**src/rtl/hdlc_tx_scheduler.sv**
```systemverilog
// rtl/hdlc_tx_scheduler.sv - round-robin frame scheduler feeding one HDLC transmit core
//
// Purpose: arbitrates NUM_REQ frame requesters onto a single HDLC core. It
// streams the granted payload into Tx_Buff, starts transmission, polls Tx_SC
// for Tx_Done and reports one completion pulse per frame.
//
// Ports:
//   i_Clk, i_Rst             clock, asynchronous active-low reset
//   i_Req, i_ReqAbort        per-requester frame request / abort
//   o_Grant                  one-hot grant, held for the whole frame service
//   i_ByteValid/Data/Last    payload stream from the granted requester
//   o_ByteReady              payload stream handshake
//   o_Done/Aborted/Error     per-requester one-cycle completion pulses
//   o_Hdlc_Address           core register address (0 = Tx_SC, 1 = Tx_Buff)
//   o_Hdlc_WriteEnable       core write strobe
//   o_Hdlc_ReadEnable        core read strobe
//   o_Hdlc_DataIn            core write data
//   i_Hdlc_DataOut           core read data, valid one cycle after the read strobe
module hdlc_tx_scheduler #(
   parameter int NUM_REQ   = 4,
   parameter int MAX_BYTES = 126,
   parameter int TIMEOUT   = 65535
) (
   input  logic               i_Clk,
   input  logic               i_Rst,
   input  logic [NUM_REQ-1:0] i_Req,
   input  logic [NUM_REQ-1:0] i_ReqAbort,
   output logic [NUM_REQ-1:0] o_Grant,
   input  logic               i_ByteValid,
   input  logic [7:0]         i_ByteData,
   input  logic               i_ByteLast,
   output logic               o_ByteReady,
   output logic [NUM_REQ-1:0] o_Done,
   output logic [NUM_REQ-1:0] o_Aborted,
   output logic [NUM_REQ-1:0] o_Error,
   output logic [2:0]         o_Hdlc_Address,
   output logic               o_Hdlc_WriteEnable,
   output logic               o_Hdlc_ReadEnable,
   output logic [7:0]         o_Hdlc_DataIn,
   input  logic [7:0]         i_Hdlc_DataOut
);

   localparam int          IW = (NUM_REQ > 1) ? $clog2(NUM_REQ) : 1;
   localparam logic [7:0]  MB = 8'(MAX_BYTES);
   localparam logic [31:0] TO = 32'(TIMEOUT);

   typedef enum logic [2:0] {IDLE, LOAD, START, POLL_RD, POLL_CHK, ABORT, FINISH} state_t;
   typedef enum logic [1:0] {END_OK, END_ERR, END_ABT} end_t;

   state_t             r_state;
   end_t               r_end;
   logic [NUM_REQ-1:0] r_grant;
   logic [IW-1:0]      r_last;
   logic               r_byte_ready;
   logic               r_aborting;
   logic [NUM_REQ-1:0] r_done;
   logic [NUM_REQ-1:0] r_aborted;
   logic [NUM_REQ-1:0] r_error;
   logic               r_we;
   logic               r_re;
   logic [7:0]         r_din;
   logic [7:0]         r_bcnt;
   logic [31:0]        r_tcnt;

   logic               w_any;
   logic [IW-1:0]      w_pick;
   logic               w_abort_g;
   logic               w_byte_ready;
   logic               w_xfer;
   logic [7:0]         w_bnext;
   logic [31:0]        w_tnext;
   logic               w_err_ovl;
   logic               w_err_to;
   logic               w_to_abort;
   logic               w_unused;

   // Candidate index for round-robin search: off positions above the last grant.
   function automatic logic [IW-1:0] rr_idx(input logic [IW-1:0] base, input int off);
      int s;
      s = (int'(base) + 1 + off) % NUM_REQ;
      return IW'(s);
   endfunction

   always_comb begin
      w_any  = 1'b0;
      w_pick = '0;
      for (int i = 0; i < NUM_REQ; i++) begin
         if (!w_any && i_Req[rr_idx(r_last, i)]) begin
            w_any  = 1'b1;
            w_pick = rr_idx(r_last, i);
         end
      end
   end

   // Requester abort is only meaningful before the core abort is issued; once
   // the scheduler itself is aborting the frame, further aborts are ignored.
   assign w_abort_g = (r_state inside {LOAD, START, POLL_RD, POLL_CHK}) && !r_aborting
                      && (|(i_ReqAbort & r_grant));
   // Ready drops in the abort cycle so that a byte offered alongside an abort is not consumed.
   assign w_byte_ready = r_byte_ready && !w_abort_g;
   assign w_xfer       = (r_state == LOAD) && i_ByteValid && w_byte_ready;
   assign w_bnext      = r_bcnt + 8'd1;
   assign w_tnext      = r_tcnt + 32'd1;
   assign w_err_ovl    = w_xfer && !i_ByteLast && (w_bnext == MB);
   assign w_err_to     = ((r_state == POLL_RD) || (r_state == POLL_CHK)) && !r_aborting
                         && !w_abort_g && (w_tnext >= TO);
   assign w_to_abort   = w_abort_g || w_err_ovl || w_err_to;
   assign w_unused     = ^i_Hdlc_DataOut[7:1];

   // Buffer writes follow the stream handshake combinationally; all Tx_SC
   // accesses come from registered strobes and never overlap a buffer write.
   assign o_Grant            = r_grant;
   assign o_ByteReady        = w_byte_ready;
   assign o_Done             = r_done;
   assign o_Aborted          = r_aborted;
   assign o_Error            = r_error;
   assign o_Hdlc_WriteEnable = r_we || w_xfer;
   assign o_Hdlc_ReadEnable  = r_re;
   assign o_Hdlc_Address     = w_xfer ? 3'd1 : 3'd0;
   assign o_Hdlc_DataIn      = w_xfer ? i_ByteData : r_din;

   always_ff @(posedge i_Clk or negedge i_Rst) begin
      if (!i_Rst) begin
         r_state      <= IDLE;
         r_end        <= END_OK;
         r_grant      <= '0;
         r_last       <= IW'(NUM_REQ - 1);
         r_byte_ready <= 1'b0;
         r_aborting   <= 1'b0;
         r_done       <= '0;
         r_aborted    <= '0;
         r_error      <= '0;
         r_we         <= 1'b0;
         r_re         <= 1'b0;
         r_din        <= 8'h00;
         r_bcnt       <= 8'h00;
         r_tcnt       <= 32'd0;
      end else begin
         r_we      <= 1'b0;
         r_re      <= 1'b0;
         r_din     <= 8'h00;
         r_done    <= '0;
         r_aborted <= '0;
         r_error   <= '0;
         if (w_to_abort) begin
            r_state      <= ABORT;
            r_end        <= w_abort_g ? END_ABT : END_ERR;
            r_aborting   <= 1'b1;
            r_byte_ready <= 1'b0;
            r_we         <= 1'b1;
            r_din        <= 8'h04;
         end else begin
            case (r_state)
               IDLE: begin
                  if (w_any) begin
                     r_grant      <= NUM_REQ'(1) << w_pick;
                     r_last       <= w_pick;
                     r_bcnt       <= 8'h00;
                     r_end        <= END_OK;
                     r_aborting   <= 1'b0;
                     r_byte_ready <= 1'b1;
                     r_state      <= LOAD;
                  end
               end
               LOAD: begin
                  if (w_xfer) begin
                     r_bcnt <= w_bnext;
                     if (i_ByteLast) begin
                        r_byte_ready <= 1'b0;
                        r_we         <= 1'b1;
                        r_din        <= 8'h02;
                        r_state      <= START;
                     end
                  end
               end
               START: begin
                  r_tcnt  <= 32'd0;
                  r_re    <= 1'b1;
                  r_state <= POLL_RD;
               end
               POLL_RD: begin
                  if (!r_aborting) r_tcnt <= w_tnext;
                  r_state <= POLL_CHK;
               end
               POLL_CHK: begin
                  if (!r_aborting) r_tcnt <= w_tnext;
                  if (i_Hdlc_DataOut[0]) begin
                     r_done    <= (r_end == END_OK)  ? r_grant : '0;
                     r_error   <= (r_end == END_ERR) ? r_grant : '0;
                     r_aborted <= (r_end == END_ABT) ? r_grant : '0;
                     r_state   <= FINISH;
                  end else begin
                     r_re    <= 1'b1;
                     r_state <= POLL_RD;
                  end
               end
               ABORT: begin
                  r_re    <= 1'b1;
                  r_state <= POLL_RD;
               end
               FINISH: begin
                  r_grant <= '0;
                  r_state <= IDLE;
               end
               default: r_state <= IDLE;
            endcase
         end
      end
   end

endmodule

```
**config.mk**
```make
export PLATFORM = ihp-sg13g2
export DESIGN_NAME = hdlc_tx_scheduler
export DESIGN_NICKNAME = d
export VERILOG_FILES = /design/src/rtl/hdlc_tx_scheduler.sv
export SDC_FILE = /design/constraint.sdc
export NUM_CORES = 1
export LEC_CHECK = 0
export ABC_CLOCK_PERIOD_IN_PS = 3600
export BUFFER_PORTS_ARGS = -buffer_cell sg13g2_buf_2
export CORE_ASPECT_RATIO = 0.6
export CORE_UTILIZATION = 60
export DETAILED_ROUTE_END_ITERATION = 10
export GPL_ROUTABILITY_DRIVEN = 0
export GPL_TIMING_DRIVEN = 0
export PLACE_DENSITY = 0.83
export REMOVE_ABC_BUFFERS = 1
export SLEW_MARGIN = 20
export SYNTH_ARGS = -nofsm -noshare
export SYNTH_HDL_FRONTEND = slang
export SYNTH_SLANG_ARGS = --single-unit
```
**constraint.sdc**
```tcl
create_clock -name i_Clk -period 3.6 [get_ports i_Clk]
set_input_delay 0.18 -clock i_Clk [delete_from_list [all_inputs] [get_ports i_Clk]]
set_output_delay 0.18 -clock i_Clk [all_outputs]
set_load 0.05 [all_outputs]
```
# Word-level counts from Yosys, hierarchy flattened
# Cells that the tools add are included.
# op_classes
addsub,6
mul,0
div,0
n_lt_le_gt_ge,5
n_eq_ne,15
shift,1
mux,66
bitwise_logic,2
reduce_logical,42
# op_table
op,n
case mux 32 bit (2 select lines),1
two-way mux 4 bit,13
"adder 32 x 1 -> 32 bit, second input constant",1
"greater-or-equal comparator 32 x 16 -> 1 bit, second input constant",1
two-way mux 32 bit,1
two-way mux 8 bit,3
two-way mux 1 bit,22
two-way mux 2 bit,11
two-way mux 3 bit,6
case mux 8 bit (2 select lines),1
case mux 3 bit (5 select lines),1
logical AND 1 bit,13
"less-than comparator 2 x 3 -> 1 bit, second input constant",4
AND reduction 3 bit,4
nonzero test 2 bit,5
"== test 3 bit, second input constant",3
"!= test 3 bit, second input constant",3
"adder 8 x 1 -> 8 bit, second input constant",1
binary-select mux 1 bit (select 2 bit),4
"== test 8 x 7 -> 1 bit, second input constant",1
case mux 4 bit (2 select lines),1
AND reduction 4 bit,2
"adder 2 bit, second input constant",3
"== test 3 x 2 -> 1 bit, second input constant",2
other kinds (18),30
# word_totals
reg_bits,75
latch_bits,0
ram_bits,0
mem_bits_ro,0
inputBits,28
out_inout_bits,30
mem_count,0

# Longest topological paths before layout
# Gate-level depths: netlist of the first run.
# depth
word_depth,16
mapped_depth,10

# Worst setup path after synthesis of the first run
# OpenSTA, ideal clock, no wires.
# synth_path
kind,register -> register
start,register r_tcnt[2]
end,register r_tcnt[12]
setup_time_ns,0.127
t_arrival_ns,1.383
path_slack_ns,2.089
stages_incl_launch_ff,9
period_less_slack_ns,1.511
path_cell_list,dfrbpq_1 -> nand4_1 -> nor4_2 -> nand3_1 -> mux2_2 -> nor3_2 -> buf_8 -> nand2_2 -> o21ai_1
# synth_between
elab_chain_len,6
elab_cells_between_ends,8
cone_classes,add/sub (1); order compare (1); mux (2); bitwise (1); reduce/logical (3)
# synth_rtl
element,line,source
start: declaration,63,logic [31:0] r_tcnt;
start signal: assignment,182,if (!r_aborting) r_tcnt <= w_tnext;
start signal: assignment,186,if (!r_aborting) r_tcnt <= w_tnext;
adder 32 x 1 -> 32 bit (*),103,assign w_tnext = r_tcnt + 32'd1;
greater-or-equal comparator 32 x 16 -> 1 bit,106,&& !w_abort_g && (w_tnext >= TO);
logical AND 1 bit,106,
logical OR 1 bit,107,assign w_to_abort = w_abort_g || w_err_ovl || w_err_to;
NOT 1 bit (no line),--,
AND reduction 3 bit (no line),--,
# Every way passes the cells marked *; elsewhere a longest branch is shown, timed or not. The select of a mux whose other input is x is not followed.
# A chain may end at the register's enable or synchronous reset.

# Worst setup path in the final report of the first run
# layout_path
start,register r_state[1]
end,output port o_Hdlc_DataIn[1]
# layout_between
elab_chain_len,8
elab_cells_between_ends,12
cone_classes,eq/ne (4); mux (1); reduce/logical (7)
# layout_rtl
element,line,source
start: declaration,50,state_t r_state;
start signal: assignment,124,r_state <= IDLE;
start signal: assignment,146,r_state <= ABORT;
start signal: assignment,162,r_state <= LOAD;
== test 3 x 1 -> 1 bit (tied with other cells),"97, 101",
nonzero test 4 bit,97,"assign w_abort_g = (r_state inside {LOAD, START, POLL_RD, POLL_CHK}) && !r_aborting"
logical AND 1 bit,97,
logical AND 1 bit,98,&& (|(i_ReqAbort & r_grant));
logical NOT 1 bit,100,assign w_byte_ready = r_byte_ready && !w_abort_g;
logical AND 1 bit,100,
logical AND 1 bit (*),101,assign w_xfer = (r_state == LOAD) && i_ByteValid && w_byte_ready;
two-way mux 8 bit (*),120,assign o_Hdlc_DataIn = w_xfer ? i_ByteData : r_din;
end: declaration,39,"output logic [7:0] o_Hdlc_DataIn,"
# Every way passes the cells marked *; elsewhere a longest branch is shown, timed or not.

==> run summary, run 1 <==
======================================================================================================
Result of the run                                                                         finished, violations left
Failing checks                                                                            fanout limit
Most numerous cell types in the synthesized netlist                                       69 x dfrbpq_1, 45 x o21ai_1, 32 x and2_1
CP required                                                                                    3.42 ns
Register-to-register path setup slack                                                          1.66 ns
Origin of the worst min-delay path                                                          i_ByteLast
Worst slew margin relative to its limit                                                         0.8455
Clock Latency Late Sink                                                                        0.34 ns
Total number of tap cells                                                                            0
Layout-stage area growth over the synthesis result                                              15.47%
Portion of the post-synthesis area used by sequential elements                                  0.5386
Final WL                                                                                      12350 µm
Reported max-cap violation count                                                                     0
Final-report hold violation count                                                                    0
Post-Syn Area per Cell                                                                       16.78 µm²
Number of max-fanout violations in the final report                                                  1
Overall track demand over capacity in global routing                                           0.09268
CTS resizes                                                                                          0
Largest net degree at the start of global routing                                                   17
Clock transition at the register clock pins on the worst setup and hold paths after CTS        0.03 ns
Max rail drop VDD                                                                             6.067 mV
Distinct cell type count after synthesis                                                            33
Initial drt markers                                                                                209
Initial DRT Pass Iterations                                                                          4
Layout Nets                                                                                        485
Overflow left after global routing                                                                   0
X dimension of the die                                                                        167.0 µm
I/O pin count                                                                                       58
Maximum buffer depth of the clock tree                                                               2
Via count of the routed design                                                                    3017
Arr. time, crit path                                                                           1.83 ns
Routed len/inst                                                                               26.50 µm
Port Buf Inserts                                                                                    48
Maximum clock skew at final layout                                                         0.003748 ns
CTS H-Tree Depth                                                                                     4
Cells after synthesis                                                                              374
Most common cell in the synthesized netlist                                                   dfrbpq_1
Unrepaired setup endpoints after global routing                                                  false
Post-synthesis instance area                                                                  6276 µm²
Switch share                                                                                    0.2907
Top fanout value on the critical path                                                                8
P_int                                                                                         1.760 mW
Setup Total Neg Slack                                                                             0 ns
Portion of total power attributed to sequential cells                                            0.518
Final Max Tran Viols                                                                                 0
Antenna diode count                                                                                  0
Post-Route Utilization                                                                          0.7288
Hold-fix buffers, CTS                                                                                0
Transition time at the pin with the least slew margin                                        0.3874 ns
CP Launch Type                                                                                register
Share of power burned in the clock network                                                       0.227
Clock period minus final worst setup slack                                                    2.010 ns
Cts bufs inserted                                                                                   17
Synth Warn #                                                                                         1
Share of final-layout standard cells stronger than drive strength 1                             0.1567
Area share of the leading cell type in the synthesized netlist                                  0.5386
Power per Cell Area                                                                       342.5 nW/µm²
Initial Util                                                                                    0.6312
Most used flip-flop cell after synthesis                                                      dfrbpq_1
Part of the total power dissipated in combinational logic                                        0.255
First element of the critical path                                                        r_state[1]$_DFFE_PN0P_
Switching power total                                                                        0.7216 mW
Global-route wire length before repair                                                        19690 µm
CTS tree                                                                                         built
Count of nets left with antenna violations after detail routing                                      0
Critical R2R Launch                                                                       r_tcnt[0]$_DFFE_PN0P_
Leakage                                                                                       208.7 nW
Start-to-end type of the worst setup path                                                   reg -> out
Count of buffers added by post-CTS timing repair for setup                                           0
HPWL Detailed                                                                                  9376 µm
Setup violators final                                                                                0
Vias in the first global route                                                                    3042
Die area                                                                                     19080 µm²
Die height                                                                                    114.2 µm
Kind of end point of the critical path                                                     output port
Final clock period utilization by the worst path                                                0.5583
Cell at the root of the clock tree                                                               buf_4
Peak clock frequency supported by timing                                                    0.4975 GHz
Area of the core                                                                              9943 µm²
Antenna violations before repair                                                                     0
Cell taking the most area after synthesis                                                     dfrbpq_1
Synth top area cells                                                                      dfrbpq_1 54%, o21ai_1 6.5%, and2_1 4.6%, nor4_1 3.8%, nand2_1 3.6%
Placement row count                                                                                 20
Class of the tightest hold or removal check                                                  in -> reg
Synthesized flop and latch total                                                                    69
Total number of clock tree sinks                                                                    69
Via-per-instance ratio                                                                           6.474
DRC violations left                                                                                  0
======================================================================================================
[metal layers]
layer,GRT usage,wire [µm],up-vias
Metal1,-,-,1542
Metal2,0.2386,6275,1376
Metal3,0.1445,5597,99
Metal4,0.002037,477,0
Metal5,0,0,-
[registers in the layout, indices dropped and copies added, names as in the netlist]
signal,flops
r_end,2
r_state,3
o_Done,4
o_Hdlc_ReadEnable,1
r_we,1
r_din,2
r_byte_ready,1
o_Aborted,4
r_bcnt,8
r_aborting,1
o_Error,4
r_tcnt,32
r_last,2
o_Grant,4
[layout by cell type (no fill, tap or decap)]
cell type,n
o21ai_1,45
nand2_2,2
nand3_1,18
nand2b_1,9
mux2_2,3
nor3_1,2
nand2b_2,1
dfrbpq_1,69
buf_1,34
nor3_2,1
a22oi_1,5
nand3b_1,7
mux2_1,5
or2_1,5
buf_2,48
nor2b_1,8
buf_4,1
nand2_1,31
tielo,2
buf_8,16
a221oi_1,2
a21oi_1,20
xnor2_1,2
a21o_1,3
and3_1,6
nor4_1,22
nor4_2,1
and2_1,32
or4_1,3
and4_1,3
nand4_1,11
inv_1,28
nor2_1,21
[worst max-delay path, stage by stage (launching register included)]
cell and delay (ns):
dfrbpq_1 0.19, buf_1 0.18, nor2_1 0.12, xnor2_1 0.13, and2_1 0.12, nor2b_1 0.07, buf_1 0.14, buf_1 0.20
mux2_1 0.20, buf_2 0.14
[per-stage QoR]
| stage | hold WS [ns] | power (mW) | instance area (µm²) | instances | setup WS, ns |
|---|---|---|---|---|---|
| finish | 0.03287 | 2.482 | 7247 | 466 | 1.590 |
| detailed placement | 0.2785 | 1.916 | 6795 | 438 | 1.700 |
| CTS | 0.02658 | 2.482 | 7247 | 466 | 1.588 |
| floorplan | 0.2648 | 1.693 | 6113 | 356 | 1.610 |
| global placement | 0.2744 | 1.846 | 6548 | 404 | 1.179 |
| global route | 0.02262 | 2.594 | 7247 | 466 | 1.398 |
[logic make-up after synthesis]
kind of cell | count (synthesis) | synth area share
xor+xnor | 2 | 0.004626
buf+inv | 36 | 0.04192
other cells | 1 | 0.001156
flops | 69 | 0.5386
mux | 8 | 0.02400
simple gates | 183 | 0.2764
compound gates | 75 | 0.1133
[worst paths after layout]
kind | end | cells after the start
setup / recovery | o_Hdlc_DataIn[1] | 9
hold / removal | r_din[1]$_DFF_PN0_ | 3
setup reg to reg | o_Done[2]$_DFF_PN0_ | 8
hold reg to reg | r_tcnt[17]$_DFFE_PN0P_ | 1
max in group asynchronous | o_Error[2]$_DFF_PN0_ | 4
min in group asynchronous | r_bcnt[7]$_DFFE_PN0P_ | 2
[power groups by stage]
| stage | Sequential [mW] | Clock (mW) | Combinational [mW] |
|---|---|---|---|
| detailed placement | 1.29 | 0 | 0.624 |
| CTS | 1.28 | 0.570 | 0.628 |
| global placement | 1.31 | 0 | 0.539 |
| global route | 1.30 | 0.606 | 0.692 |
| floorplan | 1.32 | 0 | 0.374 |
| finish | 1.29 | 0.563 | 0.634 |
[final cells by class]
type	instances	area, µm²
fillers	457	2696
tie cells	2	14.52
multi-input cells	268	2625
clock inverters	11	59.88
clock buffers	17	391.9
flip-flops and latches	69	3380
inverters	17	92.53
repair buffers	82	682.2
Note: power is estimated with default switching activity, not from simulation.
==> inputs of run 2 (changes only) <==
ABC_CLOCK_PERIOD_IN_PS = 1630   (was 3600)
CORE_UTILIZATION = 51   (was 60)
PLACE_DENSITY = 0.75   (was 0.83)
clock period = 1.63 ns   (was 3.6 ns; I/O delays follow)
==> run 2 against run 1 <==
Effect of this change: the flow finishes with violations (fanout limit, setup timing); count of clock-buffer cells in the layout did not move; non-clock buffer count rose by 35; core utilization fell by 1.2 points; combinational power rose to 3.2 times the previous value; largest cell class unchanged; sequential share of layout area fell by 6.6 points; critical path type is now reg -> reg.
==> run summary, run 2 (synthesis gave the netlist of run 1 again) <==
======================================================================================================
Arr. time, crit path                                                                           1.86 ns
CTS tree                                                                                         built
Register-to-register path setup slack                                                         -0.05 ns
Reported max-cap violation count                                                                     0
Capturing point of the worst reg2reg path                                                 r_tcnt[15]$_DFFE_PN0P_
Area of the core                                                                             11860 µm²
Top fanout value on the critical path                                                                6
Antenna violations before repair                                                                     0
First element of the critical path                                                        r_tcnt[1]$_DFFE_PN0P_
Registers with the most flip-flops                                                        r_tcnt: 32 flops, r_bcnt: 8 flops
Initial drt markers                                                                                234
Maximum clock skew at final layout                                                         0.005523 ns
Placement-stage cell area                                                                     6795 µm²
Commonest non-fill, non-tap cells in the layout                                           59 x dfrbpq_1, 53 x buf_2, 45 x o21ai_1, 40 x buf_1
Transition time at the pin with the least slew margin                                        0.5562 ns
Final WL                                                                                      13670 µm
Hold_ws                                                                                     0.08312 ns
Origin of the worst min-delay path                                                        i_Hdlc_DataOut[0]
Port Buf Inserts                                                                                    48
Setup slack after layout                                                                   -0.05481 ns
Cts bufs inserted                                                                                   17
Placement row count                                                                                 22
Total number of clock tree sinks                                                                    69
Final clock period utilization by the worst path                                                 1.034
Final-report hold violation count                                                                    0
Kind of end point of the critical path                                                        register
CTS H-Tree Depth                                                                                     4
Largest net degree at the start of global routing                                                   17
Antenna diode count                                                                                  0
Start-to-end type of the worst setup path                                                   reg -> reg
CP required                                                                                    1.80 ns
Global-route wire length before repair                                                        19690 µm
Clock Latency Late Sink                                                                        0.29 ns
Worst R2R Path Depth                                                                                12
Hold path depth                                                                                      3
Critical R2R Launch                                                                       r_tcnt[1]$_DFFE_PN0P_
Largest register by flop count                                                                  r_tcnt
Initial DRT Pass Iterations                                                                          4
Length of routed Metal4 wiring                                                                  541 µm
Initial Util                                                                                    0.5294
Overflow left after global routing                                                                   0
Most common library cell in the layout ignoring fill and taps                                 dfrbpq_1
Layout Nets                                                                                        520
Result of the run                                                                         finished, violations left
I/O pin count                                                                                       58
Number of max-fanout violations in the final report                                                  1
Vias in the first global route                                                                    3049
Power per Cell Area                                                                       825.8 nW/µm²
Worst slew margin relative to its limit                                                         0.7782
Share of final-layout standard cells stronger than drive strength 1                             0.2695
Top Layer Used                                                                                  Metal5
Filler Cells Inserted                                                                              498
Failing checks                                                                            fanout limit, setup timing
Total number of tap cells                                                                            0
Count of nets left with antenna violations after detail routing                                      0
Via-per-instance ratio                                                                           6.427
Final Max Tran Viols                                                                                 0
Metal2 routed wirelength after detailed routing                                                7185 µm
Maximum buffer depth of the clock tree                                                               2
Worst hold path endpoint                                                                  r_state[2]$_DFFE_PN0P_
PnR Total Power                                                                               7.014 mW
Unrepaired setup endpoints after global routing                                                   true
Routed len/inst                                                                               27.28 µm
Setup violators final                                                                               42
Overall track demand over capacity in global routing                                           0.08225
Class of the tightest hold or removal check                                                  in -> reg
Peak clock frequency supported by timing                                                    0.5935 GHz
Die area                                                                                     21550 µm²
Cell at the root of the clock tree                                                               buf_8
Layout-stage area growth over the synthesis result                                              35.33%
Leakage                                                                                       287.2 nW
Clock transition at the register clock pins on the worst setup and hold paths after CTS        0.03 ns
CP Launch Type                                                                                register
Design area                                                                                   8493 µm²
Routed Metal3 length                                                                           5918 µm
Via count of the routed design                                                                    3220
Largest register FFs                                                                                32
Clock period minus final worst setup slack                                                    1.685 ns
Die height                                                                                    120.9 µm
Max rail drop VDD                                                                             9.239 mV
X dimension of the die                                                                        178.2 µm
DRC violations left                                                                                  0
HPWL Detailed                                                                                  9009 µm
======================================================================================================
[run 2: cell types whose count changed in the layout (fill, tap and decap cells not counted), moves of 2 or more]
cell / delta
buf_16: +20
and2_2: +2
and2_1: -2
a21oi_1: -6
buf_1: +6
nor4_2: +12
dfrbpq_2: +10
nor2_2: +3
nor2_1: -3
dfrbpq_1: -10
buf_4: +4
buf_2: +5
nor4_1: -12
a21oi_2: +6
[run 2: metrics by stage]
step	utilization	std cells	TNS [ns]	setup WS, ns
after floorplan	-	356	-9.095	-0.3600
after global placement	0.5523	404	-34.82	-0.8534
after detailed placement	0.5732	438	-10.66	-0.4442
after CTS	0.6586	477	0	0.003766
after global routing	0.7164	501	-5.276	-0.1399
final	0.7164	501	-0.8005	-0.05481
[run 2: where the power goes]
part | total (mW) | internal (mW) | switching [mW]
registers | 2.86 | 2.68 | 0.173
clock network | 2.10 | 1.49 | 0.613
logic | 2.06 | 0.930 | 1.13
total | 7.01 | 5.10 | 1.91
[run 2: how the worst max path moves through the flow]
stage | to | cells past startpoint
after floorplan | r_bcnt[1]$_DFFE_PN0P_ | 7
after global placement | r_tcnt[15]$_DFFE_PN0P_ | 7
after detailed placement | r_tcnt[9]$_DFFE_PN0P_ | 9
after CTS | r_tcnt[9]$_DFFE_PN0P_ | 10
after global routing | r_tcnt[15]$_DFFE_PN0P_ | 10
final | r_tcnt[15]$_DFFE_PN0P_ | 12
[run 2: layout make-up]
cell class / instances / area [µm²] / area share
clock buffer: 17 / 749.3 / 0.08823
clock inverter: 11 / 59.88 / 0.007050
inverter: 17 / 92.53 / 0.01090
multi-input combinational: 268 / 2807 / 0.3305
sequential: 69 / 3398 / 0.4001
tie: 2 / 14.52 / 0.001709
timing repair buffer: 117 / 1372 / 0.1615
[run 2: layer usage]
layer	GRT usage	vias to the layer above
Metal1	-	1621
Metal2	0.2061	1502
Metal3	0.1302	95
Metal4	0.001947	2
Metal5	0	-
[run 2: worst max-delay path, cell delays in order (launching register included)]
cell,delay (ns)
dfrbpq_2,0.21
nand4_1,0.12
buf_2,0.11
buf_1,0.12
nor2_2,0.10
xnor2_1,0.14
nand4_1,0.23
buf_1,0.12
nand3_1,0.05
buf_2,0.09
buf_8,0.09
a21o_1,0.08
mux2_1,0.10
[run 2: what timing repair did]
| action | CTS | global route |
|---|---|---|
| hold buffers | 1 | 0 |
| setup endpoints to repair | 66 | 66 |
| setup buffers | 10 | 25 |
| endpoints found under the hold margin | 1 | 0 |
| gates resized for setup | 33 | 64 |
| pin swaps | 6 | 37 |
==> inputs of run 3 (changes only) <==
CORE_UTILIZATION = 45   (was 51)
PLACE_DENSITY = 0.67   (was 0.75)
==> run 3 against run 2 <==
Effect of this change: the flow still finishes with violations (fanout limit, setup timing); clock skew is 0.0016 ns lower; maximum frequency is 2.7% higher; via count is 1.9% lower; first-iteration DRC count is 21% lower; routed wire length is 1.1% lower; sequential share of layout area is 0.52 points higher; die area is 10% higher; critical path type unchanged; sequential cell count stayed put; highest routed layer is now Metal4; clock power hardly changed; largest cell class unchanged; core utilization is 8.2 points lower; largest power group unchanged.
==> run summary, run 3 (synthesis gave the netlist of run 1 again) <==
======================================================================================================
Result of the run                                                                         finished, violations left
Failing checks                                                                            fanout limit, setup timing
Start-to-end type of the worst setup path                                                   reg -> reg
I/O pin count                                                                                       58
Count of nets left with antenna violations after detail routing                                      0
Final WL                                                                                      13520 µm
Maximum clock skew at final layout                                                         0.003882 ns
Layout Nets                                                                                        524
Footprint of the flip-flops and latches                                                       3400 µm²
Length of routed Metal4 wiring                                                                  266 µm
Metal2 usage                                                                                    0.1815
CP required                                                                                    1.80 ns
Kind of end point of the critical path                                                        register
Overflow left after global routing                                                                   0
Clock Latency Late Sink                                                                        0.29 ns
X dimension of the die                                                                        187.5 µm
Placement row count                                                                                 23
Part of the total power dissipated in combinational logic                                        0.277
Max rail drop VDD                                                                             15.22 mV
HPWL Detailed                                                                                  9162 µm
Final Max Tran Viols                                                                                 0
Area used by multi-input combinational logic                                                  2792 µm²
Layout-stage area growth over the synthesis result                                              33.65%
Post-Route Utilization                                                                          0.6341
Registers with the most flip-flops                                                        r_tcnt: 32 flops, r_bcnt: 8 flops
Power per Cell Area                                                                       816.3 nW/µm²
Cell mode on critical path                                                                       buf_8
Reported max-cap violation count                                                                     0
Port Buf Inserts                                                                                    48
Metal3 usage                                                                                    0.1273
Switching power total                                                                         1.868 mW
Hold_ws                                                                                     0.06771 ns
Die height                                                                                    126.5 µm
Via count of the routed design                                                                    3158
Ordered list of cells on the worst path                                                   buf_8 -> nand4_1 -> nor4_2 -> nand3_1 -> buf_1 -> mux2_2 -> nor3_2 -> buf_8 -> buf_16 -> nor2b_2 -> mux2_1
Final clock period utilization by the worst path                                                 1.007
Switch share                                                                                    0.2728
Metal2 routed wirelength after detailed routing                                                7052 µm
Largest register by flop count                                                                  r_tcnt
Crit path max-delay cell type                                                                 dfrbpq_2
Worst setup slack before clock tree synthesis                                               -0.4686 ns
Commonest non-fill, non-tap cells in the layout                                           58 x dfrbpq_1, 55 x buf_2, 48 x buf_1, 45 x o21ai_1
Final-report hold violation count                                                                    0
DRC violations left                                                                                  0
Via-per-instance ratio                                                                           6.253
Placement-stage cell area                                                                     6795 µm²
Most common library cell in the layout ignoring fill and taps                                 dfrbpq_1
Setup slack after layout                                                                   -0.01078 ns
Die area                                                                                     23710 µm²
Initial drt markers                                                                                186
Antenna violations before repair                                                                     0
Vias in the first global route                                                                    3210
Hold path depth                                                                                      3
Cts bufs inserted                                                                                   17
Global routing Metal4 resource utilization                                                           0
Worst slew margin relative to its limit                                                         0.7958
Peak clock frequency supported by timing                                                    0.6095 GHz
Top fanout value on the critical path                                                                6
Transition time at the pin with the least slew margin                                        0.5119 ns
Share of final-layout standard cells stronger than drive strength 1                             0.2594
Routed Metal3 length                                                                           6196 µm
Largest net degree at the start of global routing                                                   17
CTS H-Tree Depth                                                                                     4
Initial DRT Pass Iterations                                                                          4
P_int                                                                                         4.979 mW
Total number of tap cells                                                                            0
Global-route wire length before repair                                                        20480 µm
Worst R2R Path Depth                                                                                11
Maximum buffer depth of the clock tree                                                               2
Arr. time, crit path                                                                           1.82 ns
Clock period minus final worst setup slack                                                    1.641 ns
Share of power burned in the clock network                                                       0.308
Largest stage delay on the critical path                                                       0.19 ns
Setup violators final                                                                                3
Routed len/inst                                                                               26.76 µm
Number of max-fanout violations in the final report                                                  1
Overall track demand over capacity in global routing                                           0.07552
Antenna diode count                                                                                  0
Routing layer with the top usage in global route                                                Metal2
Portion of total power attributed to sequential cells                                            0.415
CTS tree                                                                                         built
Design area                                                                                   8388 µm²
Area of the core                                                                             13230 µm²
Largest register FFs                                                                                32
Filler Cells Inserted                                                                              648
PnR Total Power                                                                               6.847 mW
Cell at the root of the clock tree                                                               buf_8
Initial Util                                                                                    0.4744
Class of the tightest hold or removal check                                                  in -> reg
CP Launch Type                                                                                register
Total number of clock tree sinks                                                                    69
Unrepaired setup endpoints after global routing                                                   true
Leakage                                                                                       367.4 nW
Clock transition at the register clock pins on the worst setup and hold paths after CTS        0.03 ns
======================================================================================================
## run 3: what timing repair did
action / in CTS / in global routing
pin swaps: 9 / 22
hold buffers: 1 / 0
endpoints found under the hold margin: 1 / 0
endpoints found under the setup margin: 66 / 61
resized for setup: 49 / 33
setup buffers: 11 / 28
## run 3: final timing paths
| check | start | endpoint | slack, ns |
|---|---|---|---|
| max | r_tcnt[8]$_DFFE_PN0P_ | r_tcnt[15]$_DFFE_PN0P_ | -0.01 |
| min | i_Hdlc_DataOut[0] | r_state[2]$_DFFE_PN0P_ | 0.07 |
| max reg2reg | r_tcnt[8]$_DFFE_PN0P_ | r_tcnt[15]$_DFFE_PN0P_ | -0.01 |
| min reg2reg | r_tcnt[31]$_DFFE_PN0P_ | r_tcnt[31]$_DFFE_PN0P_ | 0.28 |
| max in group asynchronous | i_Rst | r_tcnt[2]$_DFFE_PN0P_ | 0.95 |
| min in group asynchronous | i_Rst | r_tcnt[8]$_DFFE_PN0P_ | 0.11 |
## run 3: area by class of cell
cell class | instances | share of cell area
flip-flops and latches | 69 | 0.4054
multi-input cells | 268 | 0.3329
repair buffers | 121 | 0.1525
clock buffers | 17 | 0.08934
inverters | 17 | 0.01103
clock inverters | 11 | 0.007138
tie cells | 2 | 0.001730
## run 3: power by group through the flow
| stage | combinational (mW) | clock (mW) | sequential, mW |
|---|---|---|---|
| 2_1_floorplan | 0.826 | 0 | 2.91 |
| 5_1_grt | 2.05 | 2.20 | 2.87 |
| 3_5_place_dp | 1.38 | 0 | 2.85 |
| 4_1_cts | 1.56 | 2.13 | 2.84 |
| 3_3_place_gp | 1.21 | 0 | 2.89 |
| 6_report | 1.90 | 2.11 | 2.84 |
## run 3: stage by stage
stage	setup TNS, ns	cells
floorplan	-9.095	356
global placement	-35.43	404
detailed placement	-13.26	438
CTS	0	478
global route	-1.603	505
finish	-0.02671	505
## run 3: layer usage
metal / up-vias / part of all wire
Metal4: 0 / 0.020
Metal2: 1466 / 0.52
Metal1: 1622 / -
Metal5: - / 0
Metal3: 70 / 0.46
## run 3: critical path: cells and delay by family (launching register included)
| family | cells | cell delay (ns) |
|---|---|---|
| simple gates | 5 | 0.70 |
| flops | 1 | 0.19 |
| buf+inv | 4 | 0.37 |
| mux | 2 | 0.26 |
